This run uses the IHP SG13G2 PDK with a modified .lib file. The gates' delay, capacitance and power values were changed, so the results differ from those of the original IHP SG13G2. The other PDK files (.lef, .gds, wire RC) are unchanged.

[src/rtl/transmitter_frame_scheduler.sv]
// Frame scheduler feeding an 8b10b encoder: alignment commas, control frames and data frames.
// Optional CRC-8 byte before EOP is compiled in with `define TX_FRAME_CRC8_EN.
module transmitter_frame_scheduler #(
   parameter int IDLE_INTERVAL  = 64,
   parameter int MAX_PACKET_LEN = 256
) (
   input  logic       i_clk_120,
   input  logic       i_clk_120_rst,
   input  logic       i_data_valid,
   input  logic [7:0] i_data_byte,
   input  logic       i_data_last,
   output logic       o_data_ready,
   input  logic       i_ctrl_req,
   input  logic       i_ctrl_type,
   input  logic [7:0] i_ctrl_id,
   output logic       o_ctrl_ack,
   output logic       o_packet_k_en,
   output logic [7:0] o_packet_byte,
   output logic       o_len_err,
   output logic       o_busy
);

   localparam int CW = $clog2(IDLE_INTERVAL + 1);
   localparam int PW = $clog2(MAX_PACKET_LEN + 1);

   localparam logic [7:0] K_COMMA = 8'hBC;
   localparam logic [7:0] K_SOP   = 8'hFB;
   localparam logic [7:0] K_EOP   = 8'hFD;
   localparam logic [7:0] K_SOC   = 8'h3C;

   typedef enum logic [3:0] {
      IDLE,
      COMMA,
      CTRL_SOC,
      CTRL_TYPE,
      CTRL_ID,
      DATA_SOP,
      DATA,
      DATA_CRC,
      DATA_EOP,
      DROP
   } state_t;

   state_t          state;
   state_t          state_nxt;
   state_t          close_state;
   logic [CW-1:0]   comma_cnt;
   logic [PW-1:0]   pay_cnt;
   logic            comma_due;
   logic            pay_full;
   logic            accept;
   logic            drop_pend;
   logic            overflow;
   logic            ctrl_type_q;
   logic [7:0]      ctrl_id_q;
   logic            sym_k;
   logic [7:0]      sym_byte;

`ifdef TX_FRAME_CRC8_EN
   logic [7:0]      crc;

   function automatic logic [7:0] crc8_step(input logic [7:0] c, input logic [7:0] d);
      logic [7:0] r;
      r = c ^ d;
      for (int unsigned i = 0; i < 8; i++) begin
         r = r[7] ? ((r << 1) ^ 8'h07) : (r << 1);
      end
      return r;
   endfunction

   assign close_state = DATA_CRC;
`else
   assign close_state = DATA_EOP;
`endif

   assign comma_due = (comma_cnt >= CW'(IDLE_INTERVAL - 1));
   assign pay_full  = (pay_cnt == PW'(MAX_PACKET_LEN - 1));
   assign accept    = o_data_ready & i_data_valid;
   assign overflow  = (state == DATA) & i_data_valid & ~i_data_last & pay_full;

   always_ff @(posedge i_clk_120) begin
      if (i_clk_120_rst) begin
         state <= IDLE;
      end else begin
         state <= state_nxt;
      end
   end

   always_comb begin
      state_nxt = state;
      case (state)
         IDLE: begin
            if (comma_due)         state_nxt = COMMA;
            else if (i_ctrl_req)   state_nxt = CTRL_SOC;
            else if (i_data_valid) state_nxt = DATA_SOP;
            else                   state_nxt = IDLE;
         end
         COMMA:     state_nxt = IDLE;
         CTRL_SOC:  state_nxt = CTRL_TYPE;
         CTRL_TYPE: state_nxt = CTRL_ID;
         CTRL_ID:   state_nxt = IDLE;
         DATA_SOP:  state_nxt = DATA;
         DATA: begin
            if (i_data_valid && (i_data_last || pay_full)) state_nxt = close_state;
         end
         DATA_CRC:  state_nxt = DATA_EOP;
         DATA_EOP:  state_nxt = drop_pend ? DROP : IDLE;
         DROP: begin
            if (i_data_valid && i_data_last) state_nxt = IDLE;
         end
         default:   state_nxt = IDLE;
      endcase
   end

   // sym_k/sym_byte is the symbol chosen this cycle; it reaches the encoder on the next edge
   always_comb begin
      sym_k        = 1'b1;
      sym_byte     = K_COMMA;
      o_data_ready = (state == DATA) || (state == DROP);
      o_busy       = !((state == IDLE) || (state == COMMA));
      o_ctrl_ack   = (state == IDLE) & ~comma_due & i_ctrl_req & ~i_clk_120_rst;
      case (state)
         CTRL_SOC: begin
            sym_k    = 1'b1;
            sym_byte = K_SOC;
         end
         CTRL_TYPE: begin
            sym_k    = 1'b0;
            sym_byte = ctrl_type_q ? 8'h02 : 8'h01;
         end
         CTRL_ID: begin
            sym_k    = 1'b0;
            sym_byte = ctrl_id_q;
         end
         DATA_SOP: begin
            sym_k    = 1'b1;
            sym_byte = K_SOP;
         end
         DATA: begin
            if (i_data_valid) begin
               sym_k    = 1'b0;
               sym_byte = i_data_byte;
            end
         end
`ifdef TX_FRAME_CRC8_EN
         DATA_CRC: begin
            sym_k    = 1'b0;
            sym_byte = crc;
         end
`endif
         DATA_EOP: begin
            sym_k    = 1'b1;
            sym_byte = K_EOP;
         end
         default: begin
            sym_k    = 1'b1;
            sym_byte = K_COMMA;
         end
      endcase
   end

   always_ff @(posedge i_clk_120) begin
      if (i_clk_120_rst) begin
         o_packet_k_en <= 1'b1;
         o_packet_byte <= K_COMMA;
         o_len_err     <= 1'b0;
         comma_cnt     <= '0;
         pay_cnt       <= '0;
         drop_pend     <= 1'b0;
         ctrl_type_q   <= 1'b0;
         ctrl_id_q     <= '0;
      end else begin
         o_packet_k_en <= sym_k;
         o_packet_byte <= sym_byte;
         o_len_err     <= overflow;
         // alignment distance counts every symbol and saturates until the COMMA state resets it
         if (state == COMMA) begin
            comma_cnt <= '0;
         end else if (!comma_due) begin
            comma_cnt <= comma_cnt + CW'(1);
         end
         if (state == DATA_SOP) begin
            pay_cnt <= '0;
         end else if ((state == DATA) && accept) begin
            pay_cnt <= pay_cnt + PW'(1);
         end
         if (overflow) begin
            drop_pend <= 1'b1;
         end else if (state == DATA_EOP) begin
            drop_pend <= 1'b0;
         end
         if (o_ctrl_ack) begin
            ctrl_type_q <= i_ctrl_type;
            ctrl_id_q   <= i_ctrl_id;
         end
      end
   end

`ifdef TX_FRAME_CRC8_EN
   always_ff @(posedge i_clk_120) begin
      if (i_clk_120_rst) begin
         crc <= '0;
      end else if (state == DATA_SOP) begin
         crc <= '0;
      end else if ((state == DATA) && accept) begin
         crc <= crc8_step(crc, i_data_byte);
      end
   end
`endif

endmodule

[config.mk]
export PLATFORM = ihp-sg13g2
export DESIGN_NAME = transmitter_frame_scheduler
export DESIGN_NICKNAME = d
export VERILOG_FILES = /design/src/rtl/transmitter_frame_scheduler.sv
export SDC_FILE = /design/constraint.sdc
export NUM_CORES = 1
export LEC_CHECK = 0
export ABC_AREA = 1
export BUFFER_PORTS_ARGS = -buffer_cell sg13g2_buf_2
export CAP_MARGIN = 20
export CORE_MARGIN = 17
export CORE_UTILIZATION = 56
export CTS_CLUSTER_SIZE = 7
export DETAILED_ROUTE_END_ITERATION = 12
export LIB_FILES = /design/modified/sg13g2_stdcell_typ_1p20V_25C.lib
export PLACE_DENSITY = 0.91
export SYNTH_ARGS = -nofsm -noshare
export SYNTH_HDL_FRONTEND = slang
export SYNTH_SLANG_ARGS = --single-unit
[constraint.sdc]
create_clock -name i_clk_120 -period 1.45 [get_ports i_clk_120]
set_input_delay 0.29 -clock i_clk_120 [delete_from_list [all_inputs] [get_ports i_clk_120]]
set_output_delay 0.29 -clock i_clk_120 [all_outputs]
set_load 0.05 [all_outputs]
[ihp-sg13g2_excerpts/config.mk]
# Some lines of ihp-sg13g2/config.mk
# A value set with ?= is a default, which the design's own settings replace.
export DONT_USE_CELLS += \
sg13g2_lgcp_1 \
sg13g2_sighold \
sg13g2_slgcp_1 \
sg13g2_dfrbp_2
export MIN_ROUTING_LAYER    ?= Metal2
export MAX_ROUTING_LAYER    ?= Metal5
[ihp-sg13g2_excerpts/tech.lef]
# Some lines of ihp-sg13g2/lef/sg13g2_tech.lef
LAYER Metal1
  TYPE ROUTING ;
  DIRECTION HORIZONTAL ;
  PITCH 0.42 ;
  WIDTH 0.16 ;
END Metal1
LAYER Metal2
  TYPE ROUTING ;
  DIRECTION VERTICAL ;
  PITCH 0.48 ;
  WIDTH 0.20 ;
END Metal2
LAYER Metal3
  TYPE ROUTING ;
  DIRECTION HORIZONTAL ;
  PITCH 0.42 ;
  WIDTH 0.20 ;
END Metal3
LAYER Metal4
  TYPE ROUTING ;
  DIRECTION VERTICAL ;
  PITCH 0.48 ;
  WIDTH 0.20 ;
END Metal4
LAYER Metal5
  TYPE ROUTING ;
  DIRECTION HORIZONTAL ;
  PITCH 0.42 ;
  WIDTH 0.20 ;
END Metal5
# Some lines of ihp-sg13g2/lef/sg13g2_stdcell.lef
SITE CoreSite
  CLASS CORE ;
  SIZE 0.48 BY 3.78 ;
END CoreSite
[ihp-sg13g2_excerpts/setRC.tcl]
# Some lines of ihp-sg13g2/setRC.tcl
# Resistance in kohm and capacitance in pF, per um of wire. Final timing uses extracted values instead.
set_layer_rc -layer Metal2 -resistance 2.53519E-03 -capacitance 1.69121E-04
set_layer_rc -layer Metal3 -resistance 1.54329E-03 -capacitance 1.82832E-04
set_layer_rc -layer Metal4 -resistance 6.31424E-04 -capacitance 1.66454E-04
set_layer_rc -layer Metal5 -resistance 6.84051E-04 -capacitance 8.57431E-05
set_wire_rc -signal -resistance 2.07259E-03 -capacitance 1.73072E-04
set_wire_rc -clock -resistance 2.48603E-03 -capacitance 1.44812E-04
[ihp-sg13g2_excerpts/modified/cells.lib]
/* modified .lib: these are not the original PDK's values */
/* An excerpt, not the whole library; the values are the modified ones that the flow read. It holds,
   for a selection of cell families, the type with the most total area after synthesis of the first
   run. Some cells of the worst setup path after layout of the first run are included. Delay tables
   are given for some arcs of that path, cut to the rows and columns near its slews and loads. The
   other tables are samples, cut to their first index points. Other cells, attributes and tables are
   omitted. */
/* /design/modified/sg13g2_stdcell_typ_1p20V_25C.lib (modified) */
library (sg13g2_stdcell_typ_1p20V_25C) {
  delay_model : table_lookup;
  capacitive_load_unit (1,pf);
  leakage_power_unit : "1pW";
  time_unit : "1ns";
  voltage_unit : "1V";
  nom_voltage : 1.2;
  power_lut_template (POWER_7x7ds1) {
    variable_1 : input_transition_time;
    variable_2 : total_output_net_capacitance;
  }
  lu_table_template (TIMING_DELAY_7x7ds1) {
    variable_1 : input_net_transition;
    variable_2 : total_output_net_capacitance;
  }
  power_lut_template (passive_POWER_7x1ds1) {
    variable_1 : input_transition_time;
  }
  cell (sg13g2_a21oi_1) {
    area : 9.072;
    cell_leakage_power : 146.531;
    pin (Y) {
      direction : "output";
      function : "!((A1*A2)+B1)";
      timing () {
        related_pin : "A1";
        timing_sense : negative_unate;
        timing_type : combinational;
        cell_rise (TIMING_DELAY_7x7ds1) {
          index_1 ("0.0186, 0.0966, 0.174");
          index_2 ("0.001, 0.0234, 0.039");
          values ( \
            "0.059576, 0.226953, 0.341295", \
            "0.0922627, 0.268176, 0.383056", \
            "0.110155, 0.302834, 0.419176" \
          );
        }
      }
    }
    pin (A1) {
      direction : "input";
      capacitance : 0.00277281;
    }
    pin (A2) {
      direction : "input";
      capacitance : 0.00280553;
    }
    pin (B1) {
      direction : "input";
      capacitance : 0.00264803;
    }
  }
  cell (sg13g2_and2_1) {
    area : 9.072;
    cell_leakage_power : 169.26;
    pin (X) {
      direction : "output";
      function : "(A*B)";
      timing () {
        related_pin : "A";
        timing_sense : positive_unate;
        timing_type : combinational;
        cell_rise (TIMING_DELAY_7x7ds1) {
          index_1 ("0.0186, 0.0966, 0.174");
          index_2 ("0.001, 0.0234, 0.039");
          values ( \
            "0.0503861, 0.102662, 0.135877", \
            "0.0748503, 0.127866, 0.161023", \
            "0.0909044, 0.144548, 0.177876" \
          );
        }
      }
    }
    pin (A) {
      direction : "input";
      capacitance : 0.00312735;
    }
    pin (B) {
      direction : "input";
      capacitance : 0.00311943;
    }
  }
  cell (sg13g2_buf_8) {
    area : 23.5872;
    cell_leakage_power : 1350.75;
    pin (X) {
      direction : "output";
      function : "A";
      timing () {
        related_pin : "A";
        timing_sense : positive_unate;
        timing_type : combinational;
        cell_rise (TIMING_DELAY_7x7ds1) {
          index_1 ("0.0186, 0.0966, 0.174");
          index_2 ("0.001, 0.1872");
          values ( \
            "0.0748663, 0.172473", \
            "0.125529, 0.224711", \
            "0.15849, 0.260303" \
          );
        }
      }
    }
    pin (A) {
      direction : "input";
      capacitance : 0.00796618;
    }
  }
  cell (sg13g2_dfrbpq_1) {
    area : 48.9888;
    cell_leakage_power : 709.617;
    pin (Q) {
      direction : "output";
      function : "IQ";
    }
    pin (CLK) {
      direction : "input";
      capacitance : 0.00304665;
      internal_power () {
        rise_power (passive_POWER_7x1ds1) {
          index_1 ("0.0186, 0.0966");
          values ( \
            "0.0160179, 0.0154577" \
          );
        }
      }
    }
    pin (D) {
      direction : "input";
      capacitance : 0.00156158;
    }
    pin (RESET_B) {
      direction : "input";
      capacitance : 0.00559533;
    }
    ff (IQ,IQN) {
      clear : "RESET_B'";
      clocked_on : "CLK";
      next_state : "D";
    }
  }
  cell (sg13g2_dfrbpq_2) {
    area : 50.8032;
    pin (Q) {
      direction : "output";
      function : "IQ";
      timing () {
        related_pin : "CLK";
        timing_sense : non_unate;
        timing_type : rising_edge;
        cell_fall (TIMING_DELAY_7x7ds1) {
          index_1 ("0.0186, 0.0966, 0.174");
          index_2 ("0.001, 0.0468, 0.078");
          values ( \
            "0.240186, 0.330003, 0.380488", \
            "0.294297, 0.384011, 0.43455", \
            "0.330751, 0.420457, 0.471002" \
          );
        }
      }
    }
    pin (CLK) {
      direction : "input";
      capacitance : 0.00305697;
    }
    pin (D) {
      direction : "input";
      capacitance : 0.00156561;
    }
    pin (RESET_B) {
      direction : "input";
      capacitance : 0.00564379;
    }
    ff (IQ,IQN) {
      clear : "RESET_B'";
      clocked_on : "CLK";
      next_state : "D";
    }
  }
  cell (sg13g2_inv_1) {
    area : 5.4432;
    cell_leakage_power : 91.3546;
    pin (Y) {
      direction : "output";
      function : "!(A)";
      timing () {
        related_pin : "A";
        timing_sense : negative_unate;
        timing_type : combinational;
        cell_rise (TIMING_DELAY_7x7ds1) {
          index_1 ("0.0186, 0.0966, 0.174");
          index_2 ("0.001, 0.0234, 0.039");
          values ( \
            "0.0230325, 0.0950845, 0.143513", \
            "0.0446134, 0.142664, 0.193023", \
            "0.0553944, 0.180354, 0.236585" \
          );
        }
      }
    }
    pin (A) {
      direction : "input";
      capacitance : 0.00235131;
    }
  }
  cell (sg13g2_nand2_1) {
    area : 7.2576;
    cell_leakage_power : 129.181;
    pin (Y) {
      direction : "output";
      function : "!(A*B)";
    }
    pin (A) {
      direction : "input";
      capacitance : 0.00236646;
    }
    pin (B) {
      direction : "input";
      capacitance : 0.00244206;
    }
  }
  cell (sg13g2_nand3_1) {
    area : 9.072;
    pin (Y) {
      direction : "output";
      function : "!(A*B*C)";
      timing () {
        related_pin : "A";
        timing_sense : negative_unate;
        timing_type : combinational;
        cell_fall (TIMING_DELAY_7x7ds1) {
          index_1 ("0.0186, 0.0966");
          index_2 ("0.001, 0.0234");
          values ( \
            "0.0509583, 0.209082", \
            "0.0805279, 0.251814" \
          );
        }
      }
    }
    pin (A) {
      direction : "input";
      capacitance : 0.00236141;
    }
    pin (B) {
      direction : "input";
      capacitance : 0.00246778;
    }
    pin (C) {
      direction : "input";
      capacitance : 0.00244292;
    }
  }
  cell (sg13g2_nor2_1) {
    area : 7.2576;
    cell_leakage_power : 148.433;
    pin (Y) {
      direction : "output";
      function : "!(A+B)";
      internal_power () {
        related_pin : "B";
        rise_power (POWER_7x7ds1) {
          index_1 ("0.0186, 0.0966");
          index_2 ("0.001, 0.0234");
          values ( \
            "0.0037573, 0.00446007", \
            "0.00361699, 0.00403401" \
          );
        }
      }
    }
    pin (A) {
      direction : "input";
      capacitance : 0.00316231;
    }
    pin (B) {
      direction : "input";
      capacitance : 0.00303582;
    }
  }
  cell (sg13g2_nor2_2) {
    area : 10.8864;
    pin (Y) {
      direction : "output";
      function : "!(A+B)";
      timing () {
        related_pin : "A";
        timing_sense : negative_unate;
        timing_type : combinational;
        cell_rise (TIMING_DELAY_7x7ds1) {
          index_1 ("0.0186, 0.0966, 0.174");
          index_2 ("0.001, 0.0234");
          values ( \
            "0.0358491, 0.0966447", \
            "0.0570826, 0.124577", \
            "0.0678773, 0.146264" \
          );
        }
      }
    }
    pin (A) {
      direction : "input";
      capacitance : 0.00603545;
    }
    pin (B) {
      direction : "input";
      capacitance : 0.00582849;
    }
  }
  cell (sg13g2_o21ai_1) {
    area : 9.072;
    cell_leakage_power : 141.837;
    pin (Y) {
      direction : "output";
      function : "!((A1+A2)*B1)";
      timing () {
        related_pin : "A1";
        timing_sense : negative_unate;
        timing_type : combinational;
        cell_rise (TIMING_DELAY_7x7ds1) {
          index_1 ("0.0186, 0.0966");
          index_2 ("0.001, 0.0234, 0.039");
          values ( \
            "0.0554784, 0.18561, 0.274717", \
            "0.0791391, 0.212507, 0.301848" \
          );
        }
      }
      internal_power () {
        related_pin : "B1";
        rise_power (POWER_7x7ds1) {
          index_1 ("0.0186, 0.0966, 0.174");
          index_2 ("0.001, 0.0234");
          values ( \
            "0.00165709, 0.00215961", \
            "0.00150703, 0.00192866", \
            "0.00165211, 0.00178712" \
          );
        }
      }
    }
    pin (A1) {
      direction : "input";
      capacitance : 0.00279839;
    }
    pin (A2) {
      direction : "input";
      capacitance : 0.0027727;
    }
    pin (B1) {
      direction : "input";
      capacitance : 0.00266399;
    }
  }
  cell (sg13g2_tiehi) {
    area : 7.2576;
    cell_leakage_power : 99.8737;
    pin (L_HI) {
      direction : "output";
      function : "1";
    }
  }
}
(results with the modified .lib)
* Word-level counts from Yosys, hierarchy flattened
Index checks and enable logic that the tools add are counted.
Cells by class: $add $sub $neg 2, order comparisons 1, equality and inequality tests 12, mux-type cells 14, bitwise operators 10, reduce and logical (&&, ||, !) cells 13
Operators by type and width (number):
- $pmux 8 s6 | 1
- $pmux 4 s8 | 1
- $eq 4x3->1 const B | 4
- $mux 4 | 3
- $add 9x1->9 const B | 1
- $eq 9x8->1 const B | 1
- $mux 3 | 3
- $eq 4x2->1 const B | 2
- $eq 4x4->1 const B | 2
- $mux 8 | 1
- $add 7x1->7 const B | 1
- $and 1x1->1 | 7
- $ge 7x6->1 const B | 1
- $reduce_or 2->1 | 3
- $eq 4x1->1 const B | 1
- $logic_not 4->1 | 1
- $ne 2x2->1 const B | 2
- $logic_and 1x1->1 | 3
- $logic_or 1x1->1 | 3
- $mux 1 | 3
- $not 1->1 | 3
- $mux 2 | 1
- $pmux 1 s2 | 1
- $reduce_and 2->1 | 1
- other kinds (2) | 2
Storage, ports and cells: register bits 40, input port bits 22, word-level logic and storage cells 61

* Longest topological paths before layout
Gate-level depths: netlist of the first run.
word-level depth 5, gate-level depth with buffers 11, depth with buffers taken out 10

* Worst setup path after synthesis of the first run
No wires, ideal clock.
kind register to output, start point reg state[0], end point out o_ctrl_ack, arrival 1246 ps, data required time 1160 ps, setup slack -86 ps, stages on the path, launching flop included 11, cells stage by stage dfrbpq_1 > buf_8 > nor2_2 > inv_1 > nor2_1 > inv_1 > nor2_1 > nor2b_2 > inv_2 > buf_8 > nor2_1
On the way: word-level cells in the longest chain between the ends 4
RTL lines:
- start, declared | RTL line 44 | state_t state;
- start signal, assigned | RTL line 85 | state <= state_nxt;
- $logic_not 4->1 | RTL line 121 | o_ctrl_ack = (state == IDLE) & ~comma_due & i_ctrl_req & ~i_clk_120_rst;
- $and 1x1->1 (3 in a row) | RTL line 121
- end, declared | RTL line 16 | output logic o_ctrl_ack,
No other way between the ends.

* Worst setup path after layout of the first run
start point reg state[1], end point out o_data_ready
On the way: word-level cells in the longest chain between the ends 2
RTL lines:
- $eq 4x3->1 / $eq 4x4->1 (equally long branches) | RTL line 119 | o_data_ready = (state == DATA) || (state == DROP);
- $logic_or 1x1->1 * | RTL line 119
- end, declared | RTL line 12 | output logic o_data_ready,
Every way passes the cells marked *; elsewhere a longest branch is shown, timed or not.

* The excerpt's cells in the synthesized netlist of the first run
Instances and area:
- dfrbpq_1 | number 40, area of all instances 1959.6 µm²
- nor2_1 | number 65, area of all instances 471.7 µm²
- o21ai_1 | number 24, area of all instances 217.7 µm²
- nand2_1 | number 24, area of all instances 174.2 µm²
- inv_1 | number 30, area of all instances 163.3 µm²
- nand3_1 | number 14, area of all instances 127.0 µm²
- a21oi_1 | number 8, area of all instances 72.6 µm²
- buf_8 | number 2, area of all instances 47.2 µm²
- and2_1 | number 5, area of all instances 45.4 µm²
- nor2_2 | number 2, area of all instances 21.8 µm²
- tiehi | number 1, area of all instances 7.3 µm²
- types not in the excerpt (11) | number 37, area of all instances 373.7 µm²
- all cells | number 252, area of all instances 3681.3 µm²

* Slew, load and delay along the final worst setup path of the first run
With extracted wires. A load is pins plus wire; the timer also models wire resistance, so a delay can differ from the table's value at that load.
Start of the path: kind register to output, clock arrival at the launching flip-flop 0.3143 ns
Arcs:
- dfrbpq_2 | timing arc CLK->Q, edge in and out rise->fall, wire delay to the input 0.0000 ns, slew at the input 0.0613 ns, output load 0.0206 pF, arc delay 0.3081 ns
- buf_2 | timing arc A->X, edge in and out fall->fall, wire delay to the input 0.0001 ns, slew at the input 0.0636 ns, output load 0.0102 pF, arc delay 0.1266 ns
- buf_8 | timing arc A->X, edge in and out fall->fall, wire delay to the input 0.0001 ns, slew at the input 0.0395 ns, output load 0.0219 pF, arc delay 0.1077 ns
- nor2_2 | timing arc A->Y, edge in and out fall->rise, wire delay to the input 0.0001 ns, slew at the input 0.0323 ns, output load 0.0110 pF, arc delay 0.0671 ns
- nand3_1 | timing arc A->Y, edge in and out rise->fall, wire delay to the input 0.0001 ns, slew at the input 0.0629 ns, output load 0.0077 pF, arc delay 0.1175 ns
- nand2_2 | timing arc A->Y, edge in and out fall->rise, wire delay to the input 0.0001 ns, slew at the input 0.1045 ns, output load 0.0123 pF, arc delay 0.0729 ns
- buf_8 | timing arc A->X, edge in and out rise->rise, wire delay to the input 0.0001 ns, slew at the input 0.0567 ns, output load 0.0542 pF, arc delay 0.1272 ns
End of the path: arrival 1.2430 ns, data required time 1.1600 ns, setup slack -0.0830 ns

(results with the modified .lib)
==> results of run 1 <==
## cell usage in the layout, fill, tap and decap left out, types with 5 or more instances in the layout
master / instances
nand2_1: 17
inv_1: 23
nor2b_1: 10
nand3_1: 14
buf_8: 5
buf_1: 35
nor2_1: 53
nand2_2: 7
dfrbpq_1: 34
nor2_2: 14
nor3_2: 7
inv_2: 5
a21oi_1: 7
o21ai_1: 24
dfrbpq_2: 6
buf_4: 10
tiehi: 40
nor3_1: 8
buf_2: 37
## flip-flops by register name (all words and copies together) (netlist names)
name and flops:
ctrl_id_q 8, o_len_err 1, ctrl_type_q 1, drop_pend 1, o_packet_byte 8, o_packet_k_en 1
state 4, comma_cnt 7, pay_cnt 9
## logic make-up after synthesis
logic type             after synthesis  synth area share (%)
DFF                                 40                  53.2
buffers and inverters               36                  6.60
AOI/OAI and AO/OA                   34                  8.48
other                                1                 0.197
and+or+nand+nor                    141                  31.5
## final timing paths
kind                                to                       from  slack (ns)  cells after the start
min reg2reg  comma_cnt[4]$_SDFFE_PP0N_  comma_cnt[5]$_SDFFE_PP0N_        0.40                      2
max reg2reg    pay_cnt[4]$_SDFFE_PP0P_      state[3]$_SDFFE_PP0P_       -0.07                     10
max                       o_data_ready      state[1]$_SDFFE_PP0P_       -0.08                      6
min           ctrl_type_q$_SDFFE_PP0P_                i_ctrl_type        0.17                      3
## through the flow
| stage | setup WS (ns) | utilization (%) | instances | cell area [um^2] |
|---|---|---|---|---|
| 2_1_floorplan | 0.0433 | - | 291 | 3970 |
| 3_3_place_gp | 0.128 | 70.2 | 330 | 4280 |
| 3_5_place_dp | 0.0777 | 70.2 | 330 | 4280 |
| 4_1_cts | -0.0703 | 76.3 | 361 | 4650 |
| 5_1_grt | -0.190 | 80.4 | 374 | 4900 |
| 6_report | -0.0830 | 80.4 | 374 | 4900 |
## power groups by stage
stage	Clock (W)	Combinational [W]	Sequential, W
floorplan	0	0.000249	0.00243
global placement	0	0.000379	0.00238
detailed placement	0	0.000389	0.00238
CTS	0.000505	0.000441	0.00235
global route	0.000544	0.000561	0.00236
finish	0.000487	0.000518	0.00236
## layer usage
layer	global-route usage (%)	up-vias	share of wire, %
Metal1	-	1039	-
Metal2	23.0	813	58
Metal3	10.4	81	36
Metal4	0	0	5.9
Metal5	0	-	0
## cell type report
type,instances,area (um^2)
Clock buffer,9,131
Fill cell,247,1200
Timing Repair Buffer,78,722
Tie cell,40,290
Multi-Input combinational cell,175,1580
Inverter,32,205
Sequential cell,40,1970
## tightest hold or removal path: cells and delay by family
family / cells / cell delay, ns
AND/OR/NAND/NOR: 2 / 0.08
buffers and inverters: 1 / 0.08
## repair_timing
item,CTS,global route
gates cloned,0,0
endpoints found under the hold margin,0,0
pin swaps,8,15
resized for setup,22,39
setup endpoints to repair,2,31
setup buffers,22,17
==> flow_metrics.tcl, run 1 <==
set metrics [dict create \
    outcome "finished, violations left" \
    violations "negative setup slack" \
    yosysMostFrequentCell "nor2_1" \
    critPathMostFrequentCell "buf_8" \
    syn_area_um2 3680 \
    port_buffers 34 \
    antenna_found_initial 0 \
    p_total_w 0.00336 \
    overflow 0 \
    netSwitchingFraction_pct 17.1 \
    max_slew.worst_pin.slew_ns 0.227 \
    synth_seq_cells 40 \
    num_rows 20 \
    synth.top_cells.by_area "dfrbpq_1, nor2_1, o21ai_1" \
    hp-class "primary input to register" \
    skew_ns 0.00911 \
    rsz0062_at_grt "true" \
    diodes 0 \
    finalSetupTns_ns -0.383 \
    p_seq_share_pct 70.1 \
    holdBufCountCts 0 \
    maxCapViolations 0 \
    clock-root-buffer "buf_4" \
    ant_nets 0 \
    taps 0 \
    crit_path_cell_trace "buf_2, buf_8, nor2_2, nand3_1, nand2_2, buf_8" \
    finalCritPeriodShare_pct 106 \
    htreeDepth 3 \
    worst_path_max_delay_cell "dfrbpq_2" \
    clkTransAtPathRegs_ns 0.06 \
    grt_max_degree 9 \
    synth_top_area_share_pct 53.2 \
    yosys_warnings 1 \
    area_delta_synth_final_pct 33.1 \
    worst-path-max-fanout 4 \
    routed-wl-metal4_um 433 \
    cts_made_buffers 9 \
    die-width_um 115 \
    cts_tree "built" \
    synth_ff_type "dfrbpq_1" \
    synth_top_area_cell "dfrbpq_1" \
    netlist_instances 252 \
    clockBufferDepth 2 \
    powerDensity_nw_per_um2 686 \
    drcViolationCount 0 \
    vias_per_cell 5.17 \
    report.final.slew_viol_count 0 \
    critPathKind "register to output pin" \
    comb_power_share_pct 15.4 \
    ir_worst_vdd_mv 9.06 \
    cts_sinks 40 \
    ys_types 22 \
    synth_commonest_cells "nor2_1, dfrbpq_1, inv_1" \
    io_pins 35 \
    wl_metal2_um 4270 \
    setup_viol 10 \
    endpoint_kind "output pin" \
    cp-start-kind "register" \
    power_switching_w 0.000574 \
    path_buf_inv 3 \
    hold_violations 0 \
    first_pass_iters 4 \
    first_iter_violations 118 \
    route.vias.total 1933 \
    intPower_w 0.00279 \
    cpPeakStageDelay_ns 0.31 \
    avgSynthCellArea_um2 14.6 \
    wl_per_cell_um 19.7 \
    coreArea_um2 6100 \
    gp_congestion 0.473 \
    clock_power_share_pct 14.5 \
    drive_above_1_share_pct 27.0 \
    die_y_um 115 \
    yosysSeqAreaShare_pct 53.2 \
    cp_data_required_time_ns 1.16 \
    hold_slack_ns 0.174 \
    insertion_delay_ns 0.32 \
    start_util_pct 60.4 \
    grt_pass1_vias 1862 \
    min_period_ns 1.53 \
    wl_metal3_um 2680 \
    die_area_um2 13200 \
    crit_arrival_ns 1.24 \
    max_freq_mhz 652 \
    grt_first_pass_wirelength_um 11200 \
    fin_ws_ns -0.0830 \
    power.leakage_nw 182 \
    track_usage_pct 7.95 \
    routed_wl_um 7380 \
    place_hpwl_um 5040 \
    drv_fanout 0 \
    nNetsFinal 398 \
    maxSlewHeadroom_pct 91.0 \
    critPathTopFamily "buffers and inverters" \
]
No activity file was read; power rests on OpenSTA's default activity.
==> run 2, diff against run 1 <==
--- a/config.mk
+++ b/config.mk
@@ -5,7 +5,6 @@
 export SDC_FILE = /design/constraint.sdc
 export NUM_CORES = 1
 export LEC_CHECK = 0
-export ABC_AREA = 1
 export BUFFER_PORTS_ARGS = -buffer_cell sg13g2_buf_2
 export CAP_MARGIN = 20
 export CORE_MARGIN = 17
(results with the modified .lib)
==> flow_metrics.tcl, run 2 <==
set metrics [dict create \
    outcome "finished, violations left" \
    violations "negative setup slack" \
    ant_nets 0 \
    largestRegisters "pay_cnt: 9 flops, ctrl_id_q: 8 flops, o_packet_byte: 8 flops" \
    synth_top_area_cell "dfrbpq_1" \
    die-width_um 116 \
    grt_pass1_vias 1956 \
    port_buffers 34 \
    holdBufCountCts 0 \
    place_hpwl_um 5470 \
    reg2reg_from "state[2]$_SDFFE_PP0P_" \
    mostFrequentLayoutCell "buf_2" \
    p_seq_share_pct 68.4 \
    clkTransAtPathRegs_ns 0.06 \
    cts_tree "built" \
    max_freq_mhz 611 \
    area_delta_synth_final_pct 32.5 \
    drcViolationCount 0 \
    synth_seq_cells 40 \
    finalCritPeriodShare_pct 113 \
    critPathKind "register to register" \
    vias_per_cell 5.95 \
    start_util_pct 58.2 \
    clock-root-buffer "buf_4" \
    netlist_instances 234 \
    cts_sinks 40 \
    die_area_um2 13500 \
    clock_power_share_pct 14.5 \
    setup_viol 7 \
    fin_ws_ns -0.186 \
    synth_commonest_cells "dfrbpq_1, nor2_1, nand2_1" \
    max_slew.worst_pin.slew_ns 0.256 \
    syn_area_um2 3770 \
    layout_common_cells "buf_2, tiehi, dfrbpq_1, nor2_1, buf_1" \
    num_rows 21 \
    intPower_w 0.00280 \
    taps 0 \
    coreArea_um2 6480 \
    cts_made_buffers 9 \
    rsz0062_at_grt "true" \
    maxCapViolations 0 \
    min_from "i_ctrl_type" \
    yosys_warnings 1 \
    min_period_ns 1.64 \
    hold_path_depth 3 \
    grt_max_degree 9 \
    crit_arrival_ns 1.73 \
    antenna_found_initial 0 \
    die_y_um 116 \
    r2r_cells 7 \
    powerDensity_nw_per_um2 673 \
    cp_data_required_time_ns 1.54 \
    maxSlewHeadroom_pct 89.8 \
    postLayoutCoreUtil_pct 77.1 \
    worst-path-max-fanout 5 \
    nNetsFinal 374 \
    regMostFlops "pay_cnt" \
    yosysSeqAreaShare_pct 52.0 \
    placed_area_um2 4460 \
    r2r_slack_ns -0.19 \
    skew_ns 0.00693 \
    endpoint_kind "register" \
    gp_congestion 0.518 \
    synth_top_area_share_pct 52.0 \
    insertion_delay_ns 0.32 \
    route.vias.total 2082 \
    power.leakage_nw 210 \
    stdcell_area_um2 4990 \
    hold_slack_ns 0.187 \
    startpoint "state[2]$_SDFFE_PP0P_" \
    grt_first_pass_wirelength_um 12200 \
    overflow 0 \
    wl_per_cell_um 23.5 \
    cp-start-kind "register" \
    report.final.slew_viol_count 0 \
    ys_types 28 \
    routed_wl_um 8220 \
    diodes 0 \
    track_usage_pct 8.16 \
    netSwitchingFraction_pct 16.7 \
    drv_fanout 0 \
    largest_register_ffs 9 \
    drive_above_1_share_pct 25.4 \
    yosysMostFrequentCell "dfrbpq_1" \
    first_iter_violations 164 \
    ir_worst_vdd_mv 4.98 \
    synth.top_cells.by_area "dfrbpq_1, nor2_1, a21oi_1" \
    htreeDepth 3 \
    synth_ff_type "dfrbpq_1" \
    hold_violations 0 \
    io_pins 35 \
    power_switching_w 0.000562 \
    comb_power_share_pct 17.2 \
    first_pass_iters 4 \
    hp-class "primary input to register" \
    clockBufferDepth 2 \
    avgSynthCellArea_um2 16.1 \
]
run 2: cell families (layout without fill, tap and decap cells):
logic type	count (synthesis)	after routing	share of synthesized area, %
buffers and inverters	18	95	3.56
AO/OA/AOI/OAI	46	46	11.9
flip-flops	40	40	52.0
AND/OR/NAND/NOR	115	115	27.0
other	1	40	0.193
XOR/XNOR	14	14	5.39
run 2: power by group through the flow:
| stage | Sequential [W] | Clock (W) | Combinational (W) |
|---|---|---|---|
| 6_report | 0.00230 | 0.000486 | 0.000577 |
| 5_1_grt | 0.00230 | 0.000537 | 0.000616 |
| 4_1_cts | 0.00229 | 0.000496 | 0.000497 |
| 3_5_place_dp | 0.00233 | 0 | 0.000422 |
| 3_3_place_gp | 0.00232 | 0 | 0.000413 |
| 2_1_floorplan | 0.00235 | 0 | 0.000284 |
run 2: area by class of cell:
type | count | area (um^2)
clock buffers | 9 | 131
fillers | 273 | 1480
inverters | 7 | 38.1
multi-input cells | 175 | 1730
flip-flops and latches | 40 | 1980
tie cells | 40 | 290
repair buffers | 79 | 822
run 2: metal layers:
| metal | vias up | routed length (um) | track usage (%) |
|---|---|---|---|
| Metal5 | - | 0 | 0 |
| Metal4 | 0 | 587 | 0.494 |
| Metal1 | 1028 | - | - |
| Metal2 | 947 | 4470 | 23.2 |
| Metal3 | 107 | 3170 | 10.8 |
run 2: critical path, stage by stage, from the launching register on:
cell	delay [ns]
dfrbpq_2	0.31
buf_2	0.13
nor2b_2	0.09
a21oi_1	0.14
a221oi_1	0.24
buf_2	0.22
a21oi_1	0.07
a221oi_1	0.21
run 2: worst paths after layout:
check | to
max reg2reg | state[2]$_SDFFE_PP0P_
min | ctrl_type_q$_SDFFE_PP0P_
min reg2reg | ctrl_id_q[5]$_SDFFE_PP0P_
max | state[2]$_SDFFE_PP0P_
run 2: stage by stage:
step / total power (W) / std cells / setup TNS, ns / worst slack (ns)
2_1_floorplan: 0.00264 / 273 / 0 / 0.00338
3_5_place_dp: 0.00275 / 323 / 0 / 0.0101
3_3_place_gp: 0.00274 / 323 / 0 / 0.0823
6_report: 0.00336 / 350 / -0.595 / -0.186
4_1_cts: 0.00329 / 345 / -0.00381 / -0.00381
5_1_grt: 0.00345 / 350 / -0.894 / -0.193
run 2: timing repair:
item / CTS / global route
endpoints found under the setup margin: 4 / 26
pin swaps: 1 / 10
setup buffers: 13 / 5
gates resized for setup: 30 / 26
